$ cat src/rtl/dmem_responder_if.sv
// dmem_responder_if
//   Bundles the CPU-side request/response signals and the memory-side
//   request/acknowledge signals of the data-memory responder.
//   modport slave  : the responder (receives CPU requests, drives memory side)
//   modport master : the CPU + memory environment that talks to the responder
//   CPU side   : valid, op, addr, write_type, w_data_CPU, is_atom, signed_ext,
//                llbit_clear -> ; <- data_valid, r_data_CPU, cache_badv,
//                cache_exception
//   Memory side: <- mem_req, mem_we, mem_addr, mem_wstrb, mem_wdata ;
//                mem_ack, mem_rdata ->
interface dmem_responder_if;
  logic        valid;
  logic        op;
  logic [31:0] addr;
  logic [3:0]  write_type;
  logic [31:0] w_data_CPU;
  logic        is_atom;
  logic        signed_ext;
  logic        llbit_clear;

  logic        data_valid;
  logic [31:0] r_data_CPU;
  logic [31:0] cache_badv;
  logic [6:0]  cache_exception;

  logic        mem_req;
  logic        mem_we;
  logic [31:0] mem_addr;
  logic [3:0]  mem_wstrb;
  logic [31:0] mem_wdata;
  logic        mem_ack;
  logic [31:0] mem_rdata;

  modport slave (
    input  valid, op, addr, write_type, w_data_CPU, is_atom, signed_ext,
           llbit_clear, mem_ack, mem_rdata,
    output data_valid, r_data_CPU, cache_badv, cache_exception,
           mem_req, mem_we, mem_addr, mem_wstrb, mem_wdata
  );

  modport master (
    output valid, op, addr, write_type, w_data_CPU, is_atom, signed_ext,
           llbit_clear, mem_ack, mem_rdata,
    input  data_valid, r_data_CPU, cache_badv, cache_exception,
           mem_req, mem_we, mem_addr, mem_wstrb, mem_wdata
  );
endinterface

$ cat src/rtl/dmem_responder.sv
// dmem_responder
//   Accepts one CPU load/store (including LL/SC) at a time, checks alignment
//   and the LL reservation, issues a single word-aligned memory request with
//   lane-shifted strobes/data, and returns a one-cycle completion or
//   address-misaligned exception pulse.
//   Ports:
//     clk  : system clock, rising edge
//     rstn : asynchronous active-low reset
//     bus  : dmem_responder_if.slave (CPU request/response + memory side)
//
//   state  | meaning
//   IDLE   | waiting for valid; request captured here
//   WAIT   | mem_req held with latched request until mem_ack
//   DONE   | one-cycle data_valid or ALE exception pulse
module dmem_responder (
  input  logic             clk,
  input  logic             rstn,
  dmem_responder_if.slave  bus
);

  typedef enum logic [1:0] {
    S_IDLE = 2'd0,
    S_WAIT = 2'd1,
    S_DONE = 2'd2
  } state_t;

  state_t      state_q,  state_d;
  logic        op_q,     op_d;
  logic [31:0] addr_q,   addr_d;
  logic [3:0]  wtype_q,  wtype_d;
  logic [31:0] wdata_q,  wdata_d;
  logic        atom_q,   atom_d;
  logic        sext_q,   sext_d;
  logic [31:0] result_q, result_d;
  logic        llbit_q,  llbit_d;
  logic [29:0] lladdr_q, lladdr_d;

  function automatic logic misaligned(input logic [3:0] wt, input logic [1:0] lane);
    return ((wt == 4'b0011) && lane[0]) || ((wt == 4'b1111) && (lane != 2'b00));
  endfunction

  function automatic logic [31:0] load_extend(input logic [3:0]  wt,
                                              input logic        sext,
                                              input logic [31:0] word,
                                              input logic [1:0]  lane);
    logic [31:0] s;
    s = word >> {lane, 3'b000};
    case (wt)
      4'b0001: return sext ? {{24{s[7]}}, s[7:0]}   : {24'h0, s[7:0]};
      4'b0011: return sext ? {{16{s[15]}}, s[15:0]} : {16'h0, s[15:0]};
      default: return s;
    endcase
  endfunction

  always_ff @(posedge clk or negedge rstn) begin
    if (!rstn) begin
      state_q  <= S_IDLE;
      op_q     <= 1'b0;
      addr_q   <= 32'h0;
      wtype_q  <= 4'h0;
      wdata_q  <= 32'h0;
      atom_q   <= 1'b0;
      sext_q   <= 1'b0;
      result_q <= 32'h0;
      llbit_q  <= 1'b0;
      lladdr_q <= 30'h0;
    end else begin
      state_q  <= state_d;
      op_q     <= op_d;
      addr_q   <= addr_d;
      wtype_q  <= wtype_d;
      wdata_q  <= wdata_d;
      atom_q   <= atom_d;
      sext_q   <= sext_d;
      result_q <= result_d;
      llbit_q  <= llbit_d;
      lladdr_q <= lladdr_d;
    end
  end

  always_comb begin
    state_d  = state_q;
    op_d     = op_q;
    addr_d   = addr_q;
    wtype_d  = wtype_q;
    wdata_d  = wdata_q;
    atom_d   = atom_q;
    sext_d   = sext_q;
    result_d = result_q;
    llbit_d  = llbit_q;
    lladdr_d = lladdr_q;

    case (state_q)
      S_IDLE: begin
        if (bus.valid) begin
          op_d     = bus.op;
          addr_d   = bus.addr;
          wtype_d  = bus.write_type;
          wdata_d  = bus.w_data_CPU;
          atom_d   = bus.is_atom;
          sext_d   = bus.signed_ext;
          result_d = 32'h0;
          if (misaligned(bus.write_type, bus.addr[1:0])) begin
            state_d = S_DONE;
          end else if (bus.op && bus.is_atom &&
                       (!llbit_q || (bus.addr[31:2] != lladdr_q))) begin
            // SC without a matching reservation completes locally with 0
            state_d = S_DONE;
            llbit_d = 1'b0;
          end else begin
            state_d = S_WAIT;
          end
        end
      end
      S_WAIT: begin
        if (bus.mem_ack) begin
          state_d = S_DONE;
          if (op_q) begin
            result_d = atom_q ? 32'h1 : 32'h0;
            if (atom_q) llbit_d = 1'b0;
          end else begin
            result_d = load_extend(wtype_q, sext_q, bus.mem_rdata, addr_q[1:0]);
            if (atom_q) begin
              llbit_d  = 1'b1;
              lladdr_d = addr_q[31:2];
            end
          end
        end
      end
      S_DONE: begin
        state_d = S_IDLE;
      end
      default: begin
        state_d = S_IDLE;
      end
    endcase

    // An exception/ERTN clear overrides any reservation set this cycle
    if (bus.llbit_clear) llbit_d = 1'b0;
  end

  logic in_wait;
  logic in_done;
  logic ale_done;

  assign in_wait  = (state_q == S_WAIT);
  assign in_done  = (state_q == S_DONE);
  assign ale_done = in_done && misaligned(wtype_q, addr_q[1:0]);

  assign bus.mem_req   = in_wait;
  assign bus.mem_we    = in_wait && op_q;
  assign bus.mem_addr  = in_wait ? {addr_q[31:2], 2'b00} : 32'h0;
  assign bus.mem_wstrb = in_wait ? (wtype_q << addr_q[1:0]) : 4'h0;
  assign bus.mem_wdata = in_wait ? (wdata_q << {addr_q[1:0], 3'b000}) : 32'h0;

  assign bus.data_valid      = in_done && !ale_done;
  assign bus.r_data_CPU      = (in_done && !ale_done) ? result_q : 32'h0;
  assign bus.cache_exception = {6'b000000, ale_done};
  assign bus.cache_badv      = ale_done ? addr_q : 32'h0;

endmodule

$ cat src/flat_wrapper.sv
// flat-port wrapper written by rule: the top's interface ports become plain ports
module dmem_responder_flat 
  (clk, rstn, bus_valid, bus_op, bus_addr, bus_write_type, bus_w_data_CPU, bus_is_atom, bus_signed_ext, bus_llbit_clear, bus_mem_ack, bus_mem_rdata, bus_data_valid, bus_r_data_CPU, bus_cache_badv, bus_cache_exception, bus_mem_req, bus_mem_we, bus_mem_addr, bus_mem_wstrb, bus_mem_wdata);
  dmem_responder_if bus_i ();
  input  logic clk;
  input  logic rstn;
  input wire logic [$bits(bus_i.valid)-1:0] bus_valid;
  input wire logic [$bits(bus_i.op)-1:0] bus_op;
  input wire logic [$bits(bus_i.addr)-1:0] bus_addr;
  input wire logic [$bits(bus_i.write_type)-1:0] bus_write_type;
  input wire logic [$bits(bus_i.w_data_CPU)-1:0] bus_w_data_CPU;
  input wire logic [$bits(bus_i.is_atom)-1:0] bus_is_atom;
  input wire logic [$bits(bus_i.signed_ext)-1:0] bus_signed_ext;
  input wire logic [$bits(bus_i.llbit_clear)-1:0] bus_llbit_clear;
  input wire logic [$bits(bus_i.mem_ack)-1:0] bus_mem_ack;
  input wire logic [$bits(bus_i.mem_rdata)-1:0] bus_mem_rdata;
  output wire logic [$bits(bus_i.data_valid)-1:0] bus_data_valid;
  output wire logic [$bits(bus_i.r_data_CPU)-1:0] bus_r_data_CPU;
  output wire logic [$bits(bus_i.cache_badv)-1:0] bus_cache_badv;
  output wire logic [$bits(bus_i.cache_exception)-1:0] bus_cache_exception;
  output wire logic [$bits(bus_i.mem_req)-1:0] bus_mem_req;
  output wire logic [$bits(bus_i.mem_we)-1:0] bus_mem_we;
  output wire logic [$bits(bus_i.mem_addr)-1:0] bus_mem_addr;
  output wire logic [$bits(bus_i.mem_wstrb)-1:0] bus_mem_wstrb;
  output wire logic [$bits(bus_i.mem_wdata)-1:0] bus_mem_wdata;
  assign bus_i.valid = bus_valid;
  assign bus_i.op = bus_op;
  assign bus_i.addr = bus_addr;
  assign bus_i.write_type = bus_write_type;
  assign bus_i.w_data_CPU = bus_w_data_CPU;
  assign bus_i.is_atom = bus_is_atom;
  assign bus_i.signed_ext = bus_signed_ext;
  assign bus_i.llbit_clear = bus_llbit_clear;
  assign bus_i.mem_ack = bus_mem_ack;
  assign bus_i.mem_rdata = bus_mem_rdata;
  assign bus_data_valid = bus_i.data_valid;
  assign bus_r_data_CPU = bus_i.r_data_CPU;
  assign bus_cache_badv = bus_i.cache_badv;
  assign bus_cache_exception = bus_i.cache_exception;
  assign bus_mem_req = bus_i.mem_req;
  assign bus_mem_we = bus_i.mem_we;
  assign bus_mem_addr = bus_i.mem_addr;
  assign bus_mem_wstrb = bus_i.mem_wstrb;
  assign bus_mem_wdata = bus_i.mem_wdata;
  dmem_responder u_core (.clk(clk), .rstn(rstn), .bus(bus_i));
endmodule
$ cat config.mk
export PLATFORM = ihp-sg13g2
export DESIGN_NAME = dmem_responder_flat
export DESIGN_NICKNAME = d
export VERILOG_FILES = /design/src/rtl/dmem_responder_if.sv /design/src/rtl/dmem_responder.sv /design/src/flat_wrapper.sv
export SDC_FILE = /design/constraint.sdc
export NUM_CORES = 1
export LEC_CHECK = 0
export BUFFER_PORTS_ARGS = -buffer_cell sg13g2_buf_4
export CORE_MARGIN = 20
export CORE_UTILIZATION = 57
export DETAILED_ROUTE_END_ITERATION = 7
export PLACE_DENSITY = 0.95
export SETUP_SLACK_MARGIN = 0.02
export SYNTH_ARGS = -nofsm -noshare
export SYNTH_HDL_FRONTEND = slang
export SYNTH_SLANG_ARGS = --single-unit
$ cat constraint.sdc
create_clock -name clk -period 1.95 [get_ports clk]
set_input_delay 0.2925 -clock clk [delete_from_list [all_inputs] [get_ports clk]]
set_output_delay 0.2925 -clock clk [all_outputs]
set_load 0.02 [all_outputs]
$ cat ihp-sg13g2_excerpts/config.mk
# From ihp-sg13g2/config.mk (excerpt)
# A value set with ?= is a default, which the design's own settings replace.
export DONT_USE_CELLS += \
sg13g2_lgcp_1 \
sg13g2_sighold \
sg13g2_slgcp_1 \
sg13g2_dfrbp_2
export CORE_MARGIN ?= 17.5
export PLACE_DENSITY ?= 0.65
export MIN_ROUTING_LAYER    ?= Metal2
export MAX_ROUTING_LAYER    ?= Metal5
$ cat ihp-sg13g2_excerpts/tech.lef
# From ihp-sg13g2/lef/sg13g2_tech.lef (excerpt)
LAYER Metal1
  TYPE ROUTING ;
  DIRECTION HORIZONTAL ;
  PITCH 0.42 ;
  WIDTH 0.16 ;
END Metal1
LAYER Metal2
  TYPE ROUTING ;
  DIRECTION VERTICAL ;
  PITCH 0.48 ;
  WIDTH 0.20 ;
END Metal2
LAYER Metal3
  TYPE ROUTING ;
  DIRECTION HORIZONTAL ;
  PITCH 0.42 ;
  WIDTH 0.20 ;
END Metal3
LAYER Metal4
  TYPE ROUTING ;
  DIRECTION VERTICAL ;
  PITCH 0.48 ;
  WIDTH 0.20 ;
END Metal4
LAYER Metal5
  TYPE ROUTING ;
  DIRECTION HORIZONTAL ;
  PITCH 0.42 ;
  WIDTH 0.20 ;
END Metal5
# From ihp-sg13g2/lef/sg13g2_stdcell.lef (excerpt)
SITE CoreSite
  CLASS CORE ;
  SIZE 0.48 BY 3.78 ;
END CoreSite
$ cat ihp-sg13g2_excerpts/setRC.tcl
# From ihp-sg13g2/setRC.tcl (excerpt)
# kohm/um and pF/um, for estimates until the routed wires are extracted.
set_layer_rc -layer Metal2 -resistance 2.53519E-03 -capacitance 1.69121E-04
set_layer_rc -layer Metal3 -resistance 1.54329E-03 -capacitance 1.82832E-04
set_layer_rc -layer Metal4 -resistance 6.31424E-04 -capacitance 1.66454E-04
set_layer_rc -layer Metal5 -resistance 6.84051E-04 -capacitance 8.57431E-05
set_wire_rc -signal -resistance 2.07259E-03 -capacitance 1.73072E-04
set_wire_rc -clock -resistance 2.48603E-03 -capacitance 1.44812E-04
$ cat ihp-sg13g2_excerpts/cells.lib
/* Parts of the Liberty data used for synthesis and timing (excerpt, values as in the source).
   Cells: for some kinds of gate, the type with the most total area after synthesis (run 1). It also
   covers part of the worst setup path after layout (run 1). Some of that path's arcs have their
   delay table, with only the index points near the path's slews and loads. Of an arc's conditions,
   only those that set its delay on the path are kept. Further tables are examples, with their first
   few index points only. Everything else is left out. */
/* ihp-sg13g2/lib/sg13g2_stdcell_typ_1p20V_25C.lib */
library (sg13g2_stdcell_typ_1p20V_25C) {
  delay_model : table_lookup;
  capacitive_load_unit (1,pf);
  leakage_power_unit : "1pW";
  time_unit : "1ns";
  voltage_unit : "1V";
  input_threshold_pct_fall : 50;
  input_threshold_pct_rise : 50;
  nom_temperature : 25;
  nom_voltage : 1.2;
  output_threshold_pct_fall : 50;
  output_threshold_pct_rise : 50;
  slew_lower_threshold_pct_fall : 20;
  slew_lower_threshold_pct_rise : 20;
  slew_upper_threshold_pct_fall : 80;
  slew_upper_threshold_pct_rise : 80;
  operating_conditions (sg13g2_stdcell_typ_1p20V_25C) {
    process : 1;
    temperature : 25;
    voltage : 1.2;
  }
  lu_table_template (TIMING_DELAY_7x7ds1) {
    variable_1 : input_net_transition;
    variable_2 : total_output_net_capacitance;
  }
  power_lut_template (passive_POWER_7x1ds1) {
    variable_1 : input_transition_time;
  }
  cell (sg13g2_and2_1) {
    area : 9.072;
    cell_leakage_power : 137.61;
    pin (X) {
      direction : "output";
      function : "(A*B)";
      timing () {
        related_pin : "B";
        timing_sense : positive_unate;
        timing_type : combinational;
        cell_rise (TIMING_DELAY_7x7ds1) {
          index_1 ("0.0966, 0.174, 0.3294");
          index_2 ("0.001, 0.0234");
          values ( \
            "0.101782, 0.171414", \
            "0.12286, 0.19369", \
            "0.153264, 0.226618" \
          );
        }
      }
    }
    pin (A) {
      direction : "input";
      capacitance : 0.00254256;
      rise_capacitance : 0.00254437;
      fall_capacitance : 0.00254074;
    }
    pin (B) {
      direction : "input";
      capacitance : 0.00253612;
      rise_capacitance : 0.0025895;
      fall_capacitance : 0.00248274;
    }
  }
  cell (sg13g2_buf_4) {
    area : 14.5152;
    pin (X) {
      direction : "output";
      function : "A";
      timing () {
        related_pin : "A";
        timing_sense : positive_unate;
        timing_type : combinational;
        cell_rise (TIMING_DELAY_7x7ds1) {
          index_1 ("0.0186, 0.0966");
          index_2 ("0.001, 0.0936");
          values ( \
            "0.0708627, 0.146472", \
            "0.112562, 0.189354" \
          );
        }
      }
    }
    pin (A) {
      direction : "input";
      capacitance : 0.00370215;
      rise_capacitance : 0.0038592;
      fall_capacitance : 0.00354511;
    }
  }
  cell (sg13g2_dfrbpq_1) {
    area : 48.9888;
    cell_leakage_power : 510.516;
    pin (Q) {
      direction : "output";
      function : "IQ";
    }
    pin (CLK) {
      direction : "input";
      capacitance : 0.00276968;
      rise_capacitance : 0.00296935;
      fall_capacitance : 0.00253673;
      internal_power () {
        rise_power (passive_POWER_7x1ds1) {
          index_1 ("0.0186, 0.0966, 0.174");
          values ( \
            "0.0110468, 0.0106605, 0.0106869" \
          );
        }
      }
    }
    pin (D) {
      direction : "input";
      capacitance : 0.00141962;
      rise_capacitance : 0.00140953;
      fall_capacitance : 0.00142972;
    }
    pin (RESET_B) {
      direction : "input";
      capacitance : 0.00508666;
      rise_capacitance : 0.00509659;
      fall_capacitance : 0.00507838;
    }
    ff (IQ,IQN) {
      clear : "RESET_B'";
      clocked_on : "CLK";
      next_state : "D";
    }
  }
  cell (sg13g2_mux2_1) {
    area : 18.144;
    cell_leakage_power : 246.339;
    pin (X) {
      direction : "output";
      function : "(!S*A0)+(S*A1)";
    }
    pin (A0) {
      direction : "input";
      capacitance : 0.00278055;
      rise_capacitance : 0.00282301;
      fall_capacitance : 0.00273808;
    }
    pin (A1) {
      direction : "input";
      capacitance : 0.00288461;
      rise_capacitance : 0.0029269;
      fall_capacitance : 0.00284232;
    }
    pin (S) {
      direction : "input";
      capacitance : 0.00505031;
      rise_capacitance : 0.00509659;
      fall_capacitance : 0.00500403;
    }
  }
  cell (sg13g2_nand3_1) {
    area : 9.072;
    pin (Y) {
      direction : "output";
      function : "!(A*B*C)";
      timing () {
        related_pin : "A";
        timing_sense : negative_unate;
        timing_type : combinational;
        cell_rise (TIMING_DELAY_7x7ds1) {
          index_1 ("0.0186, 0.0966");
          index_2 ("0.001, 0.0234");
          values ( \
            "0.0256186, 0.0893872", \
            "0.0492942, 0.132368" \
          );
        }
      }
    }
    pin (A) {
      direction : "input";
      capacitance : 0.00287977;
      rise_capacitance : 0.00291574;
      fall_capacitance : 0.0028438;
    }
    pin (B) {
      direction : "input";
      capacitance : 0.00300949;
      rise_capacitance : 0.00311491;
      fall_capacitance : 0.00290407;
    }
    pin (C) {
      direction : "input";
      capacitance : 0.00297917;
      rise_capacitance : 0.00310025;
      fall_capacitance : 0.00285809;
    }
  }
  cell (sg13g2_o21ai_1) {
    area : 9.072;
    pin (Y) {
      direction : "output";
      function : "!((A1+A2)*B1)";
      timing () {
        related_pin : "A2";
        timing_sense : negative_unate;
        timing_type : combinational;
        cell_fall (TIMING_DELAY_7x7ds1) {
          index_1 ("0.0186, 0.0966, 0.174");
          index_2 ("0.001, 0.0234, 0.039");
          values ( \
            "0.0393224, 0.133673, 0.19786", \
            "0.0625656, 0.168741, 0.233757", \
            "0.0752713, 0.197652, 0.26575" \
          );
        }
      }
    }
    pin (A1) {
      direction : "input";
      capacitance : 0.00337155;
      rise_capacitance : 0.00346418;
      fall_capacitance : 0.00327892;
    }
    pin (A2) {
      direction : "input";
      capacitance : 0.0033406;
      rise_capacitance : 0.00352754;
      fall_capacitance : 0.00315366;
    }
    pin (B1) {
      direction : "input";
      capacitance : 0.00320963;
      rise_capacitance : 0.00329962;
      fall_capacitance : 0.00311964;
    }
  }
  cell (sg13g2_xor2_1) {
    area : 14.5152;
    pin (X) {
      direction : "output";
      function : "(A^B)";
      timing () {
        related_pin : "B";
        timing_sense : positive_unate;
        timing_type : combinational;
        when : "!A";
        cell_rise (TIMING_DELAY_7x7ds1) {
          index_1 ("0.0966, 0.174");
          index_2 ("0.001, 0.0234");
          values ( \
            "0.106176, 0.236836", \
            "0.127468, 0.258204" \
          );
        }
      }
    }
    pin (A) {
      direction : "input";
      capacitance : 0.00574527;
      rise_capacitance : 0.00581365;
      fall_capacitance : 0.00567688;
    }
    pin (B) {
      direction : "input";
      capacitance : 0.00513561;
      rise_capacitance : 0.00521677;
      fall_capacitance : 0.00505445;
    }
  }
}
== Cells and area after synthesis (run 1), for the excerpt's cell types ==
{| class="wikitable"
|+ Cells by type
! library cell !! number !! area (um^2)
|-
| dfrbpq_1 || 136 || 6662.5
|-
| mux2_1 || 137 || 2485.7
|-
| and2_1 || 116 || 1052.4
|-
| buf_4 || 9 || 130.6
|-
| o21ai_1 || 12 || 108.9
|-
| nand3_1 || 5 || 45.4
|-
| xor2_1 || 1 || 14.5
|-
| other types (26) || 294 || 2890.7
|-
| all cells || 710 || 13390.6
|}

== Worst setup path after layout (run 1), arc by arc ==
Loads are pin plus wire capacitance. Wire resistance can move a delay away from a plain table lookup.

* Kind: reg2out
* Launch clock arrival: 0.3617 ns

{| class="wikitable"
|+ Arcs
! library cell !! timing arc !! edge in and out !! wire delay to the input (ns) !! slew at the input (ns) !! load (pF) !! arc delay (ns) !! arrival at the output (ns)
|-
| dfrbpq_1 || CLK to Q || rise to rise || 0.0000 || 0.0235 || 0.0272 || 0.2344 || 0.5961
|-
| xor2_1 || B to X || rise to rise || 0.0003 || 0.1162 || 0.0060 || 0.1404 || 0.7368
|-
| o21ai_1 || A2 to Y || rise to fall || 0.0001 || 0.0778 || 0.0036 || 0.0688 || 0.8058
|-
| nand3_1 || A to Y || fall to rise || 0.0000 || 0.0433 || 0.0140 || 0.0738 || 0.8796
|-
| nor2b_2 || B_N to Y || rise to rise || 0.0000 || 0.0869 || 0.0402 || 0.2270 || 1.1066
|-
| buf_1 || A to X || rise to rise || 0.0011 || 0.1917 || 0.0290 || 0.1899 || 1.2976
|-
| and2_1 || B to X || rise to rise || 0.0002 || 0.1249 || 0.0076 || 0.1301 || 1.4279
|-
| buf_4 || A to X || rise to rise || 0.0001 || 0.0447 || 0.0232 || 0.1029 || 1.5309
|}

* Data arrival time: 1.5312 ns
* Required time: 1.6575 ns
* Slack: 0.1263 ns

==> impl_metrics.toml, run 1 <==
[sta]
drv_fanout = 1
tightest_slew_ps = 532
rsz0062_at_grt = "yes"
setup_viol = 0
whs_ps = 55.0
slew_headroom = 0.788
slew_viol_final = 0
min_period_over_period = 0.935
period_needed_ps = 1820
fin_worst_skew_ps = 6.03
max_freq_ghz = 0.548
fin_setup_tns_ps = 0
hold_violations = 0

[clocking]
cts_tree = "built"
cts-root-buf = "buf_8"
cts_hold_buffers = 0
cts_inserted_buffers = 49
cts_buffer_depth = 3
cts_sinks = 136
path_clk_slew_ps = 30
htreeDepth = 5
insertion_delay_ps = 370

[critical_path]
path_max_fanout = 8
timing.rr.end = "u_core.result_q[9]$_DFFE_PN0P_"
r2r_start = "u_core.addr_q[1]$_DFFE_PN0P_"
crit_start = "u_core.wtype_q[3]$_DFFE_PN0P_"
rr_worst_depth = 8
critPathCaptureType = "primary output"
slowest_stage = "dfrbpq_1"
regToRegSetupSlack_ps = 410
crit_required_ps = 1660
worstSetupStartpointType = "flop"
path_buf_inv = 2
crit_family = "simple AND/OR/NAND/NOR gates"
path_depth = 7
endpoint = "bus_r_data_CPU[24]"
slowest_delay_ps = 230
cp.arrival_ps = 1530
cp_cell_sequence = "xor2_1 > o21ai_1 > nand3_1 > nor2b_2 > buf_1 > and2_1 > buf_4"
critPathKind = "flop to primary output"

[place]
port-buffer-count = 241
dp_hpwl_microns = 28000
place.gp.congestion = 0.572
dp.cells = 993

[synth]
ys_top_cells_by_count = "137 x mux2_1, 136 x dfrbpq_1, 116 x and2_1"
synth_area_per_cell_sq_um = 18.9
netlist_top_cells_area = "dfrbpq_1 50%, mux2_1 19%, and2_1 7.9%"
synth.most_common_cell = "mux2_1"
synth-main-ff-cell = "dfrbpq_1"
ys_seq_elements = 136
ys_types = 33
synth_warnings = 1
yosysTopAreaCellShare = 0.498
yosysSeqAreaShare = 0.498
syn-cell-area_sq_um = 13400
yosys.area.top_type = "dfrbpq_1"
synth_cells = 710

[final_layout]
regArea_sq_um = 6670
nets = 1153
syn2layout_area_growth_pct = 39.9
antenna_cells = 0
multiInputGateArea_sq_um = 6050
fin_cells = 1051
drive_gt1_frac = 0.304
fin_util = 0.830
fillerInstances = 757

[routing]
vias_per_cell = 6.35
drtIter0Drc = 541
drtAntennaViolNets = 0
metal3WireLength_microns = 14500
routed_wl_microns = 35900
first_pass_iters = 5
num_vias = 6672
dr_wl_metal4_microns = 2180
wl_metal2_microns = 19200
wl_per_cell_microns = 34.1
drc_errors = 0

[run_status]
outcome = "complete, but fails checks"
violations = "max-fanout violations"

[floorplan]
die_y_microns = 193
placementRows = 39
ios = 250
taps = 0
initial_core_util = 0.593
fp.coreArea_sq_um = 22600
die_w_microns = 193
die_area_sq_um = 37400

[job]
drv_cap = 0

[power]
p_leak_nw = 445
power.total_w = 0.0133
powerDensity_nw_per_um2 = 711
ir_drop_mv = 42.2

[hold_path]
hp-class = "primary input to flop"

[global_routing]
overflow = 0
first_global_vias = 6583
grt_max_degree = 17
grt_usage = 0.125
antenna_found_initial = 0
grt_pass1_wl_microns = 51700
[state kept, by name (all words and copies together), names as in the netlist, 2 cells and up]
name / cells
u_core.state_q: 2
u_core.wtype_q: 4
u_core.addr_q: 32
u_core.lladdr_q: 30
u_core.wdata_q: 32
u_core.result_q: 32
[layer usage]
metal   vias to the layer above  track usage  share of wire
Metal1                     3222            -              -
Metal4                        0      0.00890          0.061
Metal2                     3129        0.334           0.53
Metal5                        -            0              0
Metal3                      321        0.177           0.41
[stage by stage]
stage,cell area (sq um),setup WS (ps)
global route,18700,1.87
floorplan,13400,597
finish,18700,126
CTS,18700,49.2
detailed placement,17100,333
global placement,17100,375
[report_power, final]
group          internal (W)  total [W]  switching [W]
clock               0.00244    0.00347        0.00102
combinational       0.00204    0.00380        0.00177
sequential          0.00535    0.00604       0.000698
[layout make-up]
class                      count  share of cell area
tie                            8             0.00310
clock inverter                 8             0.00232
timing repair buffer         339               0.232
multi-input combinational    500               0.323
inverter                      11             0.00358
clock buffer                  49              0.0803
sequential                   136               0.356
[how the worst min path moves through the flow]
stage                                               from                             end  slack (ps)  cells after the start
after floorplan           u_core.result_q[7]$_DFFE_PN0P_  u_core.result_q[7]$_DFFE_PN0P_         280                      2
after global placement    u_core.result_q[7]$_DFFE_PN0P_  u_core.result_q[7]$_DFFE_PN0P_         300                      2
after detailed placement  u_core.result_q[8]$_DFFE_PN0P_  u_core.result_q[8]$_DFFE_PN0P_         310                      1
after CTS                                bus_llbit_clear      u_core.llbit_q$_DFFE_PN0P_          40                      2
after global routing                     bus_llbit_clear      u_core.llbit_q$_DFFE_PN0P_          30                      2
final                                    bus_llbit_clear      u_core.llbit_q$_DFFE_PN0P_          60                      2
[cells in the final DEF, fill, tap and decap left out, types with 2 or more instances in the layout]
cell type,n
nor3_2,2
buf_8,39
o21ai_1,12
dfrbpq_1,134
nor3_1,13
xnor2_1,31
nor4_1,2
buf_4,244
a21oi_1,28
and2_1,116
nor2_1,40
nand2b_1,5
buf_2,9
or2_1,7
inv_1,17
nor4_2,2
nand4_1,8
a22oi_1,39
buf_16,16
a21o_1,11
dfrbpq_2,2
nand2_1,30
nand3_1,5
tielo,8
buf_1,80
mux2_1,137
nor2b_1,4
[kinds of logic (layout without fill, tap and decap cells)]
group | Yosys count | after routing | share of synthesized area
and+or+nand+nor | 239 | 239 | 0.157
other | 1 | 8 | 0.000542
buffers and inverters | 73 | 407 | 0.0512
xor gates and xnor gates | 32 | 32 | 0.0347
muxes | 138 | 138 | 0.188
AOI/OAI and AO/OA | 91 | 91 | 0.0702
DFF | 136 | 136 | 0.498
[what timing repair did]
item,in CTS,in global routing
gates resized for setup,3,11
pin swaps,0,2
endpoints found under the setup margin,42,56
endpoints found under the hold margin,0,0
setup buffers,0,1
No activity file was read; power rests on OpenSTA's default activity.
==> inputs of run 2 (changes only) <==
--- a/config.mk
+++ b/config.mk
@@ -9,6 +9,7 @@
 export CORE_MARGIN = 20
 export CORE_UTILIZATION = 57
 export DETAILED_ROUTE_END_ITERATION = 7
+export GPL_TIMING_DRIVEN = 0
 export PLACE_DENSITY = 0.95
 export SETUP_SLACK_MARGIN = 0.02
 export SYNTH_ARGS = -nofsm -noshare
==> run 2 against run 1 <==
The flow still finishes with violations (max-fanout violations). Sequential share of layout area decreased by 2.2 points. Highest routed layer is now Metal5. Utilization increased by 5.6 points. First-iteration DRC count increased by 30%. Largest power group unchanged. Wire length increased by 21%. Worst setup slack got worse by 100 ps.
==> impl_metrics.toml, run 2 (same netlist as run 1, synthesis figures left out) <==
[run_status]
outcome = "complete, but fails checks"
violations = "max-fanout violations"

[job]
drv_cap = 0

[routing]
routed_wl_microns = 43500
num_vias = 7396
drtIter0Drc = 701
wl_metal2_microns = 22300
drtAntennaViolNets = 0
first_pass_iters = 4
dr_wl_metal4_microns = 4100
vias_per_cell = 6.69
metal3WireLength_microns = 17100
drc_errors = 0
wl_per_cell_microns = 39.3

[sta]
rsz0062_at_grt = "yes"
fin_worst_skew_ps = 6.42
hold_violations = 0
slew_viol_final = 0
period_needed_ps = 1930
slew_headroom = 0.832
drv_fanout = 1
min_period_over_period = 0.988
fin_ws_ps = 22.8
tightest_slew_ps = 420
setup_viol = 0
max_freq_ghz = 0.519

[critical_path]
path_max_fanout = 8
cp_cell_sequence = "buf_16 > inv_16 > o21ai_1 > nand3_1 > buf_1 > nor2_2 > buf_2 > buf_8 > buf_16 > and2_2 > buf_8"
critPathCaptureType = "primary output"
slowest_stage = "dfrbpq_2"
regToRegSetupSlack_ps = 230
slowest_delay_ps = 220
crit_required_ps = 1660
cp.arrival_ps = 1630
worstSetupStartpointType = "flop"
critPathKind = "flop to primary output"

[final_layout]
fin_util = 0.886
final_area_sq_um = 20000
nets = 1208
antenna_cells = 0
multiInputGateArea_sq_um = 6090
reg_top3 = "u_core.addr_q (32), u_core.result_q (32), u_core.wdata_q (32)"
syn2layout_area_growth_pct = 49.3
final_common_cell = "buf_4"
regArea_sq_um = 6670
mostFrequentLayoutCells = "229 x buf_4, 137 x mux2_1, 132 x dfrbpq_1, 110 x and2_1, 104 x buf_1"
drive_gt1_frac = 0.330
fillerInstances = 578

[floorplan]
die_area_sq_um = 37400
placementRows = 39
ios = 250
taps = 0
die_y_microns = 193
die_w_microns = 193
fp.coreArea_sq_um = 22600
initial_core_util = 0.593

[global_routing]
grt_max_degree = 17
grt_usage = 0.144
first_global_vias = 7154
overflow = 0
grt_pass1_wl_microns = 58600
antenna_found_initial = 0

[power]
powerDensity_nw_per_um2 = 711
p_int_w = 0.0102
switching_share = 0.279
p_switching_w = 0.00397
p_seq_frac = 0.426
p_comb_frac = 0.326
p_leak_nw = 420
ir_drop_mv = 8.79
clkPwrFrac = 0.248

[clocking]
path_clk_slew_ps = 30
cts-root-buf = "buf_8"
cts_tree = "built"
cts_sinks = 136
htreeDepth = 5
cts_buffer_depth = 3
insertion_delay_ps = 380
cts_inserted_buffers = 49

[place]
place_ws_ps = -282
dp_hpwl_microns = 30000
place.gp.congestion = 0.576
port-buffer-count = 241
postPlaceCellArea_sq_um = 17400

[hold_path]
hp-class = "primary input to flop"
## run 2: power groups by stage
stage	registers, W	clock network [W]	logic (W)
3_5_place_dp	0.00596	0	0.00396
5_1_grt	0.00614	0.00365	0.00489
3_3_place_gp	0.00592	0	0.00370
2_1_floorplan	0.00572	0	0.00259
6_report	0.00605	0.00352	0.00463
4_1_cts	0.00599	0.00347	0.00433
## run 2: stage by stage
step                      setup TNS, ps  total power [W]  hold slack [ps]  instances
final                                 0           0.0142             46.3       1106
after global routing               -825           0.0147             26.8       1106
after CTS                             0           0.0138             35.9       1088
after detailed placement          -4820          0.00993              298       1023
after global placement                0          0.00962              291        958
after floorplan                       0          0.00831              278        717
## run 2: path summary, 6_finish.rpt
check,to,startpoint,depth (start not counted)
setup reg to reg,u_core.lladdr_q[29]$_DFFE_PN0P_,u_core.state_q[0]$_DFFE_PN0P_,8
hold / removal,u_core.llbit_q$_DFFE_PN0P_,bus_llbit_clear,2
min in group asynchronous,u_core.addr_q[31]$_DFFE_PN0P_,rstn,2
setup / recovery,bus_cache_badv[5],u_core.addr_q[0]$_DFFE_PN0P_,11
max in group asynchronous,u_core.wdata_q[27]$_DFFE_PN0P_,rstn,5
hold reg to reg,u_core.result_q[9]$_DFFE_PN0P_,u_core.result_q[9]$_DFFE_PN0P_,1
## run 2: cell type report
cell class | count | area share
clock buffer | 49 | 0.0752
sequential | 136 | 0.334
clock inverter | 8 | 0.00218
buffer | 56 | 0.0348
timing repair buffer | 338 | 0.242
inverter | 11 | 0.00472
multi-input combinational | 500 | 0.305
tie | 8 | 0.00290
## run 2: layer usage
layer / track usage / vias up / part of all wire
Metal2: 0.378 / 3580 / 0.51
Metal4: 0.0142 / 4 / 0.094
Metal3: 0.205 / 482 / 0.39
Metal5: 0 / - / 0.00025
Metal1: - / 3330 / -
## run 2: critical path: cells and delay by family (launching register included)
kind | cells | cell delay (ps)
and+or+nand+nor | 3 | 330
buffers and inverters | 7 | 600
AOI/OAI and AO/OA | 1 | 110
DFF | 1 | 220
## run 2: repair_timing
item | CTS | global route
setup buffers | 10 | 22
hold buffers | 0 | 0
resized for setup | 76 | 47
hold endpoints to repair | 0 | 0
setup endpoints to repair | 102 | 91
pin swaps | 5 | 4
==> inputs of run 3 (changes only) <==
--- a/config.mk
+++ b/config.mk
@@ -10,6 +10,7 @@
 export CORE_UTILIZATION = 57
 export DETAILED_ROUTE_END_ITERATION = 7
 export GPL_TIMING_DRIVEN = 0
+export MAX_ROUTING_LAYER = Metal4
 export PLACE_DENSITY = 0.95
 export SETUP_SLACK_MARGIN = 0.02
 export SYNTH_ARGS = -nofsm -noshare
==> run 3 against run 2 <==
The run still ends with max-fanout violations unresolved. Critical path depth unchanged. Global-route usage increased by 5.6 points. Flip-flop and latch count unchanged. Clock power about the same. Utilization decreased by 0.27 points. Register-to-register slack about the same. Hold slack got worse by 0.88 ps. Worst setup slack got worse by 19 ps. Sequential power about the same. Count of clock-buffer cells in the layout unchanged. Critical endpoint unchanged. Largest power group unchanged.
==> impl_metrics.toml, run 3 (same netlist as run 1, synthesis figures left out) <==
[final_layout]
nets = 1210
final_common_cell = "buf_4"
mostFrequentLayoutCells = "230 x buf_4, 137 x mux2_1, 132 x dfrbpq_1, 110 x and2_1, 106 x buf_1"
drive_gt1_frac = 0.329
antenna_cells = 0
final_area_sq_um = 19900
fin_cells = 1108
syn2layout_area_growth_pct = 48.8
reg_top3 = "u_core.addr_q (32), u_core.result_q (32), u_core.wdata_q (32)"

[critical_path]
regToRegSetupSlack_ps = 240
path_max_fanout = 8
cp_cell_sequence = "buf_16 > inv_16 > o21ai_1 > nand3_1 > buf_1 > nor2_2 > buf_2 > buf_8 > buf_16 > and2_2 > buf_8"
crit_start = "u_core.addr_q[0]$_DFFE_PN0P_"
crit_required_ps = 1660
slowest_stage = "dfrbpq_2"
endpoint = "bus_cache_badv[5]"
timing.rr.end = "u_core.result_q[25]$_DFFE_PN0P_"
critPathKind = "flop to primary output"
rr_worst_depth = 10
critPathCaptureType = "primary output"
worstSetupStartpointType = "flop"
r2r_start = "u_core.addr_q[0]$_DFFE_PN0P_"
slowest_delay_ps = 220
cp.arrival_ps = 1650

[sta]
tightest_slew_ps = 415
fin_worst_skew_ps = 7.60
period_needed_ps = 1950
fin_setup_tns_ps = 0
min_period_over_period = 0.998
slew_viol_final = 0
whs_ps = 45.5
hold_violations = 0
slew_headroom = 0.834
setup_viol = 0
drv_fanout = 1
max_freq_ghz = 0.514
rsz0062_at_grt = "yes"

[clocking]
insertion_delay_ps = 380
htreeDepth = 5
cts-root-buf = "buf_8"
cts_buffer_depth = 3
cts_inserted_buffers = 49
cts_sinks = 136
path_clk_slew_ps = 30
cts_tree = "built"
cts_hold_buffers = 0

[global_routing]
first_global_vias = 7201
overflow = 0
antenna_found_initial = 0
grt_max_degree = 17
grt_usage = 0.200
grt_pass1_wl_microns = 58700

[power]
powerDensity_nw_per_um2 = 712
p_leak_nw = 420
ir_drop_mv = 8.70
power.total_w = 0.0142

[run_status]
violations = "max-fanout violations"
outcome = "complete, but fails checks"

[routing]
drc_errors = 0
drtAntennaViolNets = 0
vias_per_cell = 6.73
drtIter0Drc = 696
first_pass_iters = 5
num_vias = 7459
routed_wl_microns = 43200
wl_per_cell_microns = 39.0

[floorplan]
placementRows = 39
die_w_microns = 193
ios = 250
initial_core_util = 0.593
fp.coreArea_sq_um = 22600
die_area_sq_um = 37400
die_y_microns = 193
taps = 0

[place]
dp.cells = 1023
dp_hpwl_microns = 30000
port-buffer-count = 241
postPlaceCellArea_sq_um = 17400
place.gp.congestion = 0.720

[job]
drv_cap = 0

[hold_path]
hp-class = "primary input to flop"
hold_start = "bus_llbit_clear"
[run 3: stage by stage]
stage                util  worst slack [ps]
global placement    0.751               338
detailed placement  0.771              -282
global route        0.883             -84.1
finish              0.883              3.66
floorplan               -               597
CTS                 0.864              14.4
[run 3: worst max-delay path, delay by kind of cell, from the launching register on]
| family | cells | cell delay, ps |
|---|---|---|
| AO/OA/AOI/OAI | 1 | 110 |
| buffers and inverters | 7 | 600 |
| flip-flops | 1 | 220 |
| AND/OR/NAND/NOR | 3 | 350 |
[run 3: cell type report]
| type | instances | area, sq um |
|---|---|---|
| Sequential cell | 136 | 6670 |
| Multi-Input combinational cell | 500 | 6090 |
| Timing Repair Buffer | 340 | 4840 |
| Fill cell | 591 | 2640 |
| Clock buffer | 49 | 1500 |
| Buffer | 56 | 631 |
| Inverter | 11 | 94.3 |
| Tie cell | 8 | 58.1 |
| Clock inverter | 8 | 43.5 |
[run 3: worst min path at each step]
stage                                endpoint  slack [ps]  cells after the start
2_1_floorplan  u_core.result_q[7]$_DFFE_PN0P_         280                      2
3_3_place_gp   u_core.result_q[7]$_DFFE_PN0P_         290                      2
3_5_place_dp   u_core.result_q[7]$_DFFE_PN0P_         300                      2
4_1_cts            u_core.llbit_q$_DFFE_PN0P_          40                      2
5_1_grt            u_core.llbit_q$_DFFE_PN0P_          20                      2
6_report           u_core.llbit_q$_DFFE_PN0P_          50                      2
[run 3: what timing repair did]
action / in CTS / in global routing
gates resized for setup: 76 / 43
setup buffers: 10 / 24
setup endpoints to repair: 102 / 90
pin swaps: 5 / 4
[run 3: power breakdown]
| part | total (W) | internal [W] | switching (W) |
|---|---|---|---|
| Clock | 0.00351 | 0.00244 | 0.00107 |
| Sequential | 0.00604 | 0.00535 | 0.000696 |
| Combinational | 0.00463 | 0.00244 | 0.00219 |
| Total | 0.0142 | 0.0102 | 0.00395 |
[run 3: layer usage]
layer | wire (microns) | global-route usage | share of wire
Metal2 | 21600 | 0.376 | 0.50
Metal3 | 17200 | 0.206 | 0.40
Metal4 | 4380 | 0.0154 | 0.10
Metal5 | 0 | - | 0
